--- config.mk ---
export PLATFORM = asap7
export DESIGN_NAME = spi_master_param
export DESIGN_NICKNAME = d
export VERILOG_FILES = /design/src/rtl/spi_master_param.sv
export SDC_FILE = /design/constraint.sdc
export NUM_CORES = 1
export LEC_CHECK = 0
export BUFFER_PORTS_ARGS = -buffer_cell BUFx2_ASAP7_75t_R
export CORE_MARGIN = 2.5
export CORE_UTILIZATION = 25
export CORNER = TC
export CTS_CLUSTER_DIAMETER = 40
export CTS_CLUSTER_SIZE = 16
export DETAILED_ROUTE_END_ITERATION = 8
export GPL_TIMING_DRIVEN = 0
export HOLD_SLACK_MARGIN = 15.0
export SYNTH_ARGS = -nofsm -noshare
export SYNTH_HDL_FRONTEND = slang
export SYNTH_SLANG_ARGS = --single-unit
--- constraint.sdc ---
# times in ps, capacitances in fF
create_clock -name clk_i -period 390 [get_ports clk_i]
set_input_delay 78 -clock clk_i [delete_from_list [all_inputs] [get_ports clk_i]]
set_output_delay 78 -clock clk_i [all_outputs]
set_load 2 [all_outputs]
--- src/rtl/spi_master_param.sv ---
// Parametrised SPI master: configurable word width, runtime CPOL/CPHA,
// runtime SCLK divider and NUM_CS active-low chip selects.
// Optional macro SPI_LSB_FIRST_EN adds lsb_first_i (LSB-first TX and RX).
module spi_master_param #(
  parameter int unsigned DATA_WIDTH = 8,
  parameter int unsigned NUM_CS     = 2,
  parameter int unsigned DIV_WIDTH  = 16,
  parameter int unsigned CS_SEL_W   = (NUM_CS > 1) ? $clog2(NUM_CS) : 1
) (
  input  logic                  clk_i,
  input  logic                  rst_i,
  input  logic [DATA_WIDTH-1:0] din_i,
  input  logic                  start_i,
  input  logic                  cpol_i,
  input  logic                  cpha_i,
  input  logic [DIV_WIDTH-1:0]  div_i,
  input  logic [CS_SEL_W-1:0]   cs_sel_i,
`ifdef SPI_LSB_FIRST_EN
  input  logic                  lsb_first_i,
`endif
  output logic [DATA_WIDTH-1:0] dout_o,
  output logic                  spi_done_tick_o,
  output logic                  ready_o,
  output logic                  sclk_o,
  input  logic                  miso_i,
  output logic                  mosi_o,
  output logic [NUM_CS-1:0]     cs_n_o
);

  localparam int unsigned EDGE_W    = $clog2(2 * DATA_WIDTH);
  localparam int unsigned LAST_EDGE = 2 * DATA_WIDTH - 1;

  typedef enum logic [1:0] {ST_IDLE, ST_SETUP, ST_TRANSFER, ST_HOLD} state_t;

  state_t                state_q;
  logic [DIV_WIDTH-1:0]  half_cnt_q;
  logic [DIV_WIDTH-1:0]  div_q;
  logic [EDGE_W-1:0]     edge_cnt_q;
  logic                  cpha_q;
  logic                  lsb_q;
  logic [DATA_WIDTH-1:0] tx_q;
  logic [DATA_WIDTH-1:0] rx_q;

  logic                  lsb_in_c;
  logic                  half_done_c;
  logic                  edge_fire_c;
  logic                  leading_c;
  logic                  final_c;
  logic                  sample_c;
  logic                  shift_c;
  logic                  tx_bit_c;
  logic [DATA_WIDTH-1:0] tx_shift_c;
  logic                  din_bit_c;
  logic [DATA_WIDTH-1:0] din_shift_c;
  logic [DATA_WIDTH-1:0] rx_next_c;
  logic [NUM_CS-1:0]     cs_dec_c;

`ifdef SPI_LSB_FIRST_EN
  assign lsb_in_c = lsb_first_i;
`else
  assign lsb_in_c = 1'b0;
`endif

  // SCLK edge scheduling: one edge at the start of each of the 2*DATA_WIDTH half-periods
  always_comb begin
    half_done_c = (half_cnt_q == div_q);
    edge_fire_c = half_done_c &&
                  ((state_q == ST_SETUP) ||
                   ((state_q == ST_TRANSFER) && (edge_cnt_q != EDGE_W'(LAST_EDGE))));
    leading_c   = (state_q == ST_SETUP) || edge_cnt_q[0];
    final_c     = (state_q == ST_TRANSFER) && (edge_cnt_q == EDGE_W'(LAST_EDGE - 1));
    sample_c    = edge_fire_c && (leading_c != cpha_q);
    shift_c     = edge_fire_c && (leading_c == cpha_q) && !final_c;
  end

  // Bit-order dependent shift/sample helpers and chip-select decode
  always_comb begin
    tx_bit_c    = lsb_q ? tx_q[0] : tx_q[DATA_WIDTH-1];
    tx_shift_c  = lsb_q ? (tx_q >> 1) : (tx_q << 1);
    din_bit_c   = lsb_in_c ? din_i[0] : din_i[DATA_WIDTH-1];
    din_shift_c = lsb_in_c ? (din_i >> 1) : (din_i << 1);
    rx_next_c   = lsb_q ? {miso_i, rx_q[DATA_WIDTH-1:1]}
                        : {rx_q[DATA_WIDTH-2:0], miso_i};
    cs_dec_c    = '1;
    for (int unsigned i = 0; i < NUM_CS; i++) begin
      cs_dec_c[i] = (cs_sel_i != CS_SEL_W'(i));
    end
  end

  // Control FSM with registered SPI pins and handshake outputs
  always_ff @(posedge clk_i) begin
    if (rst_i) begin
      state_q         <= ST_IDLE;
      half_cnt_q      <= '0;
      div_q           <= '0;
      edge_cnt_q      <= '0;
      cpha_q          <= 1'b0;
      lsb_q           <= 1'b0;
      tx_q            <= '0;
      rx_q            <= '0;
      dout_o          <= '0;
      spi_done_tick_o <= 1'b0;
      ready_o         <= 1'b1;
      sclk_o          <= 1'b0;
      mosi_o          <= 1'b0;
      cs_n_o          <= '1;
    end else begin
      spi_done_tick_o <= 1'b0;
      case (state_q)
        ST_IDLE: begin
          sclk_o  <= cpol_i;
          cs_n_o  <= '1;
          ready_o <= 1'b1;
          if (start_i) begin
            state_q    <= ST_SETUP;
            ready_o    <= 1'b0;
            cs_n_o     <= cs_dec_c;
            half_cnt_q <= '0;
            div_q      <= div_i;
            cpha_q     <= cpha_i;
            lsb_q      <= lsb_in_c;
            rx_q       <= '0;
            if (!cpha_i) begin
              mosi_o <= din_bit_c;
              tx_q   <= din_shift_c;
            end else begin
              tx_q   <= din_i;
            end
          end
        end
        ST_SETUP, ST_TRANSFER: begin
          half_cnt_q <= half_done_c ? '0 : half_cnt_q + DIV_WIDTH'(1);
          if (edge_fire_c) begin
            sclk_o <= ~sclk_o;
          end
          if (sample_c) begin
            rx_q <= rx_next_c;
          end
          if (shift_c) begin
            mosi_o <= tx_bit_c;
            tx_q   <= tx_shift_c;
          end
          if (half_done_c) begin
            if (state_q == ST_SETUP) begin
              state_q    <= ST_TRANSFER;
              edge_cnt_q <= '0;
            end else if (edge_cnt_q == EDGE_W'(LAST_EDGE)) begin
              state_q <= ST_HOLD;
            end else begin
              edge_cnt_q <= edge_cnt_q + EDGE_W'(1);
            end
          end
        end
        ST_HOLD: begin
          half_cnt_q <= half_done_c ? '0 : half_cnt_q + DIV_WIDTH'(1);
          if (half_done_c) begin
            state_q         <= ST_IDLE;
            spi_done_tick_o <= 1'b1;
            ready_o         <= 1'b1;
            dout_o          <= rx_q;
            cs_n_o          <= '1;
          end
        end
        default: state_q <= ST_IDLE;
      endcase
    end
  end

endmodule

## Yosys cells after proc, flatten, opt, wreduce, memory -nomap -nowiden

Cells that the tools add are included.

- Register bits after elaboration: 69
- Input bits: 31
- Output and inout port bits: 14
- Logic and storage cells: 91

- Add/subtract/negate cells: 2
- Eq/ne operators: 18
- Mux-type cells: 31
- Bitwise gates (word level): 3
- Reductions and logical operators: 24

Operators with widths:

| cell | count |
|---|---|
| $mux 8 | 5 |
| $mux 16 | 2 |
| $pmux 16 s2 | 1 |
| $pmux 8 s2 | 2 |
| $add 16x1->16 const B | 1 |
| $eq 16x16->1 | 1 |
| $ne 2x2->1 const B | 8 |
| $mux 2 | 7 |
| $reduce_and 3->1 | 3 |
| $eq 4x4->1 const B | 2 |
| $mux 4 | 2 |
| $reduce_and 2->1 | 4 |
| $reduce_and 4->1 | 2 |
| $mux 1 | 7 |
| $logic_and 1x1->1 | 6 |
| $pmux 1 s2 | 3 |
| $pmux 2 s3 | 1 |
| $add 4x1->4 const B | 1 |
| $eq 2x2->1 const B | 2 |
| $ne 4x4->1 const B | 1 |
| $pmux 2 s2 | 1 |
| $reduce_bool 2->1 | 2 |
| $reduce_or 2->1 | 2 |
| $ne 3x3->1 const B | 1 |
| other kinds (8) | 11 |

## Longest topological paths before layout

Gate-level depths: netlist of run 1.

- Word-level depth: 8
- Mapped depth: 8
- Mapped depth without buffers: 6

## Worst setup path before layout of run 1

Ideal clock, no wire load.

- Path type: register to register
- Start: register half_cnt_q[0]
- End: register half_cnt_q[14]
- Setup time: 17.3 ps
- Arrival: 297.1 ps
- Data required time: 372.7 ps
- Slack: 75.6 ps
- Stages on the path, launching flop included: 8
- Buffers on the path: 1
- Period minus slack after synthesis: 314.4 ps
- Cell sequence: DFFHQNx1 -> BUFx6f -> OR4x1 -> AO211x2 -> OR3x1 -> OR4x1 -> XOR2x2 -> AND2x2

- Cells in the longest elaborated chain, start to end: 3
- Elaborated cells on any way between the ends: 4
- Classes of those cells: 1 x add/sub; 1 x eq/ne; 2 x mux

RTL lines:

| item | RTL line | RTL |
|---|---|---|
| start, declared | 36 | `logic [DIV_WIDTH-1:0] half_cnt_q;` |
| start signal, assigned | 132 | `half_cnt_q <= half_done_c ? '0 : half_cnt_q + DIV_WIDTH'(1);` |
| start signal, assigned | 155 | `half_cnt_q <= half_done_c ? '0 : half_cnt_q + DIV_WIDTH'(1);` |
| $add 16x1->16 or $eq 16x16->1 (tied branches) | 132, 155, 66 |  |
| $mux 16 (*) | 132, 155 |  |
| $pmux 16 s2 (*) | 109 | `case (state_q)` |

Every way passes the cells marked *; elsewhere a longest branch is shown, timed or not.
A chain may end at the register's enable or synchronous reset.

## Worst setup path in the final report of run 1

Same ends and word-level chain as after synthesis.

==> results of run 1 <==
[through the flow]
step,total power [uW],std cells
global route,533,545
global placement,359,529
detailed placement,360,529
CTS,520,545
finish,517,545
floorplan,339,382
[cells by family (layout without fill, tap and decap cells)]
kind of cell	Yosys count	in the layout	share of synthesized area
AOI/OAI and AO/OA	84	84	0.195
xor gates and xnor gates	22	22	0.0697
buffers and inverters	54	113	0.0617
DFF	69	69	0.396
and+or+nand+nor	153	153	0.278
[sequential cells by signal, indices dropped and copies added, names as in the netlist]
signal and flops:
ready_o 1, div_q 16, tx_q 8, cs_n_o 2
dout_o 8, state_q 2, cpha_q 1, mosi_o 1
rx_q 8, sclk_o 1, spi_done_tick_o 1, edge_cnt_q 4
half_cnt_q 16
[worst max-delay path: stages (launching register included)]
cell and delay (ps):
DFFHQNx1 54, BUFx6f 24, OR4x1 46, AO211x2 33
OR3x1 44, OR4x1 55, XOR2x2 40, AND2x2 19
[worst min path at each step]
stage,endpoint,cells after the start
CTS,div_q[15]$_SDFFE_PP0P_,2
detailed placement,dout_o[1]$_SDFFE_PP0P_,1
global route,div_q[8]$_SDFFE_PP0P_,2
floorplan,dout_o[0]$_SDFFE_PP0P_,1
global placement,dout_o[4]$_SDFFE_PP0P_,1
finish,div_q[15]$_SDFFE_PP0P_,2
[power by group]
part           switching [uW]  total, uW  internal, uW
combinational            58.7        115          55.8
clock                    75.5        167          91.0
sequential               9.88        236           226
[layout by cell type (no fill, tap or decap), types with 2 or more instances in the layout]
cell | Yosys | final
OAI21x1 | 14 | 14
AO21x1 | 18 | 18
OR5x1 | 3 | 3
OR3x2 | 2 | 2
OR2x2 | 7 | 7
OAI22x1 | 8 | 8
OA211x2 | 28 | 28
BUFx2 | 18 | 61
OR3x1 | 20 | 20
AO32x1 | 2 | 2
AND2x2 | 17 | 17
AOI211x1 | 4 | 4
AOI21x1 | 4 | 4
XOR2x2 | 19 | 19
NAND2x2 | 2 | 2
NOR2x1 | 15 | 15
AND4x1 | 9 | 9
INVx1 | 33 | 33
OR4x1 | 17 | 17
BUFx4f | 0 | 5
XNOR2x2 | 2 | 2
OA21x2 | 3 | 3
DFFHQNx1 | 69 | 69
BUFx4 | 0 | 9
AND3x1 | 19 | 19
NAND2x1 | 39 | 39
BUFx6f | 2 | 2
[layer usage]
| layer | part of all wire | global-route usage | routed length (um) |
|---|---|---|---|
| M7 | 0 | 0 | 0 |
| M5 | 0.019 | 0.00795 | 20 |
| M6 | 0 | 0 | 0 |
| M3 | 0.43 | 0.0608 | 452 |
| M2 | 0.44 | 0.0817 | 470 |
| M4 | 0.11 | 0.0231 | 116 |
[cell type report]
cell class	instances	area, um2	share of cell area
plain buffers	21	1.69	0.0287
clock buffers	15	1.94	0.0329
clock inverters	1	0.0729	0.00124
inverters	33	1.44	0.0245
multi-input cells	259	27.6	0.467
flip-flops and latches	69	20.1	0.341
well taps	104	3.03	0.0514
repair buffers	43	3.13	0.0531
==> results.cfg, run 1 <==
[yosys]
synth_seq_cells = 69
yosysUniqueCellTypes = 33
synth_area_um2 = 50.8
ys_top_cells_by_count = DFFHQNx1 (69), NAND2x1 (39), INVx1 (33), OA211x2 (28), OR3x1 (20)
postSynthCellCount = 382
synth.yosys.warnings = 1
synth_ff_type = DFFHQNx1
yosysTopAreaCell = DFFHQNx1
ys_async_sr_fraction = 0
ys_top_cells_by_area = DFFHQNx1 (40%), NAND2x1 (6.7%), OA211x2 (6.4%), XOR2x2 (6.0%), OR3x1 (3.4%)
synth_most_common_cell = DFFHQNx1
synth_top_area_frac = 0.396
ys_seq_area_frac = 0.396
syn-num-nets = 413
synth_area_per_cell_um2 = 0.133

[finish]
final_cell_area_um2 = 59.0
drive_gt1_frac = 0.367
fillers = 925
syn2layout_area_growth_pct = 16.1
nets = 467
final_util = 0.296
antenna_cells = 0

[timing]
min_period_ps = 330
whs_ps = 43.0
relSlewSlack = 0.778
tns_ps = 0
period_share = 0.846
hold_viol_final = 0
slew_viol_final = 0
finalClockSkew_ps = 4.15
timing.fmax_ghz = 3.03
rsz0062_at_grt = false
final.setup.worst_slack_ps = 60.0
tightestPinTransition_ps = 71.0
setup_viol = 0

[floorplan]
coreArea_um2 = 199
die-area_um2 = 371
ios = 45
die_y_um = 19.3
fp-row-count = 52
initial_core_util = 0.255
die_w_um = 19.3

[clock_tree]
insertion_delay_ps = 64
clockBufferDepth = 2
clkSinkCount = 69
cts_root_buf = BUFx4
cts_resized = 0
cts_setup_buffers = 0
clkTransAtPathRegs_ps = 23
cts_hold_buffers = 0
cts_buffers = 9
cts_tree = done
cts_max_level = 3

[global_routing]
grt_pass1_wl_um = 1660
grt_use_total = 0.0353
grt_max_degree = 12
grt_pass1_vias = 3286
overflow = 0

[drt]
route.detailed.drc = 0
ant_nets = 0
dr.pass1.iters = 4
drtIter0Drc = 80
dr_total_vias = 3527
via_per_inst = 6.47
routed_wl_um = 1060
wl_per_cell_um = 1.94

[power_and_ir_drop]
peakVddDrop_mv = 1.86
powerDensity_nw_per_um2 = 8760
cellLeakagePower_uw = 0.0494

[placed_design]
dp_hpwl_um = 831
place_area_um2 = 57.0
place_ws_ps = 51.5
port_buffers = 43
gp_congestion = 0.533

[status]
status = finished, final reports clean

[critical_path]
cp.arrival_ps = 381
r2r_slack_ps = 60
critPathLaunchType = register
setup.worst_path.end_class = register
rr_endpoint = half_cnt_q[14]$_SDFFE_PP0P_
setup.worst_path.end = half_cnt_q[14]$_SDFFE_PP0P_
path_class = register to register
timing.rr.start = half_cnt_q[0]$_SDFFE_PP0P_
cp.required_ps = 441
ff2ff_path_depth = 7
startpoint = half_cnt_q[0]$_SDFFE_PP0P_
crit_fanout = 7

[worst_hold_path]
hp-start = div_i[15]
hold_path.class = input pin to register

[flow_run]
cap_violations = 0
No activity file was read; power rests on OpenSTA's default activity.
==> inputs of run 2 (changes only) <==
==> constraint.sdc (replaced) <==
# times in ps, capacitances in fF
create_clock -name clk_i -period 285 [get_ports clk_i]
set_input_delay 57 -clock clk_i [delete_from_list [all_inputs] [get_ports clk_i]]
set_output_delay 57 -clock clk_i [all_outputs]
set_load 2 [all_outputs]
==> run 2 against run 1 <==
  * The flow now finishes with violations (setup timing)
  * Clock skew increased by 0.32 ps
  * Critical path depth unchanged
  * First-iteration DRC count decreased by 10%
  * Maximum frequency increased by 6.5%
==> results.cfg, run 2 (same netlist as run 1, synthesis figures left out) <==
[drt]
wl_m4_um = 117
dr.pass1.iters = 4
m2Wirelength_um = 503
via_per_inst = 6.40
dr_total_vias = 3692
ant_nets = 0
route.detailed.drc = 0
routed_wl_um = 1130
wl_m3_um = 472
wl_per_cell_um = 1.95
drtIter0Drc = 72

[clock_tree]
cts_max_level = 3
cts_tree = done
clkSinkCount = 69
clkTransAtPathRegs_ps = 23
cts_buffers = 9
cts_root_buf = BUFx4
insertion_delay_ps = 63
clockBufferDepth = 2

[critical_path]
r2r_slack_ps = -25
startpoint = half_cnt_q[3]$_SDFFE_PP0P_
setup.worst_path.end_class = register
rr_endpoint = tx_q[0]$_SDFFE_PP0P_
timing.rr.start = half_cnt_q[3]$_SDFFE_PP0P_
ff2ff_path_depth = 7
path_class = register to register
setup.worst_path.end = tx_q[0]$_SDFFE_PP0P_
critPathLaunchType = register
crit_fanout = 8
cp.arrival_ps = 369
cp.required_ps = 344

[power_and_ir_drop]
cellLeakagePower_uw = 0.0568
powerDensity_nw_per_um2 = 11000
peakVddDrop_mv = 2.36

[floorplan]
initial_core_util = 0.255
coreArea_um2 = 199
die_w_um = 19.3
ios = 45
fp-row-count = 52
die_y_um = 19.3
die-area_um2 = 371

[finish]
final_util = 0.313
reg_top3 = div_q x16, half_cnt_q x16
syn2layout_area_growth_pct = 22.7
fillers = 940
final_cell_mix = DFFHQNx1 (67), BUFx2 (60), NAND2x1 (37)
drive_gt1_frac = 0.427
antenna_cells = 0
final_cell_area_um2 = 62.4
layout_commonest_cell = DFFHQNx1
nets = 499

[global_routing]
overflow = 0
grt_use_total = 0.0370
grt_pass1_wl_um = 1760
grt_max_degree = 12
grt_pass1_vias = 3494

[timing]
setup_viol = 42
slew_viol_final = 0
tightestPinTransition_ps = 65.5
min_period_ps = 310
final.setup.worst_slack_ps = -24.7
period_share = 1.09
relSlewSlack = 0.795
hold_viol_final = 0
timing.fmax_ghz = 3.23
finalClockSkew_ps = 4.47
rsz0062_at_grt = true

[placed_design]
gp_congestion = 0.533
place_ws_ps = -41.2
port_buffers = 43
place_area_um2 = 57.1
dp_hpwl_um = 841

[worst_hold_path]
hold_path.class = input pin to register
hold_depth = 2

[flow_run]
cap_violations = 0

[status]
status = finished, violations left
violations = setup timing
==> run 2: cell types whose count changed in the layout (fill, tap and decap cells not counted), moves of 3 or more <==
cell / before / now
BUFx3: 1 / 28
BUFx6f: 2 / 9
BUFx4f: 5 / 1
OR2x6: 0 / 3
==> run 2: worst min-delay path by stage <==
stage | from | end | slack [ps]
finish | div_i[8] | div_q[8]$_SDFFE_PP0P_ | 23
global route | div_i[8] | div_q[8]$_SDFFE_PP0P_ | 19
CTS | div_i[8] | div_q[8]$_SDFFE_PP0P_ | 21
detailed placement | dout_o[4]$_SDFFE_PP0P_ | dout_o[4]$_SDFFE_PP0P_ | 53
global placement | dout_o[5]$_SDFFE_PP0P_ | dout_o[5]$_SDFFE_PP0P_ | 52
floorplan | dout_o[0]$_SDFFE_PP0P_ | dout_o[0]$_SDFFE_PP0P_ | 51
==> run 2: where the power goes <==
group / internal (uW) / switching (uW) / total [uW]
Sequential: 309 / 13.0 / 322
Combinational: 85.0 / 85.7 / 171
Clock: 88.7 / 103 / 191
==> run 2: critical path: stages, from the launching register on <==
cell	delay (ps)
DFFHQNx1	70
XOR2x2	34
OR4x1	39
OR2x2	33
OR3x2	44
AO21x1	29
BUFx6f	23
OA211x2	33
==> run 2: per-stage QoR <==
step / setup TNS, ps / power, uW / hold WS [ps] / cells
final: -444 / 685 / 23.3 / 577
after global routing: -760 / 706 / 19.2 / 577
after CTS: -435 / 684 / 21.3 / 566
after detailed placement: -1183 / 493 / 52.5 / 529
after global placement: -1105 / 492 / 52.2 / 529
after floorplan: -256 / 465 / 50.9 / 382
==> run 2: area by class of cell <==
class | instances | area, um2 | share of cell area
multi-input combinational | 260 | 28.1 | 0.451
clock inverter | 3 | 0.219 | 0.00351
buffer | 20 | 1.76 | 0.0283
tap | 104 | 3.03 | 0.0486
clock buffer | 13 | 1.39 | 0.0222
inverter | 33 | 1.47 | 0.0236
sequential | 69 | 20.1 | 0.323
timing repair buffer | 75 | 6.23 | 0.0998
==> run 2: layer usage <==
metal	part of all wire	GRT usage
M7	0	0
M6	0	0
M5	0.029	0.0102
M4	0.10	0.0203
M3	0.42	0.0627
M2	0.45	0.0887
==> run 2: timing repair <==
action                     CTS  global route
hold buffers                 0             0
cloned                       2             1
pin swaps                   25            15
gates resized for setup     17             5
setup buffers               20            10
setup endpoints to repair   46            48
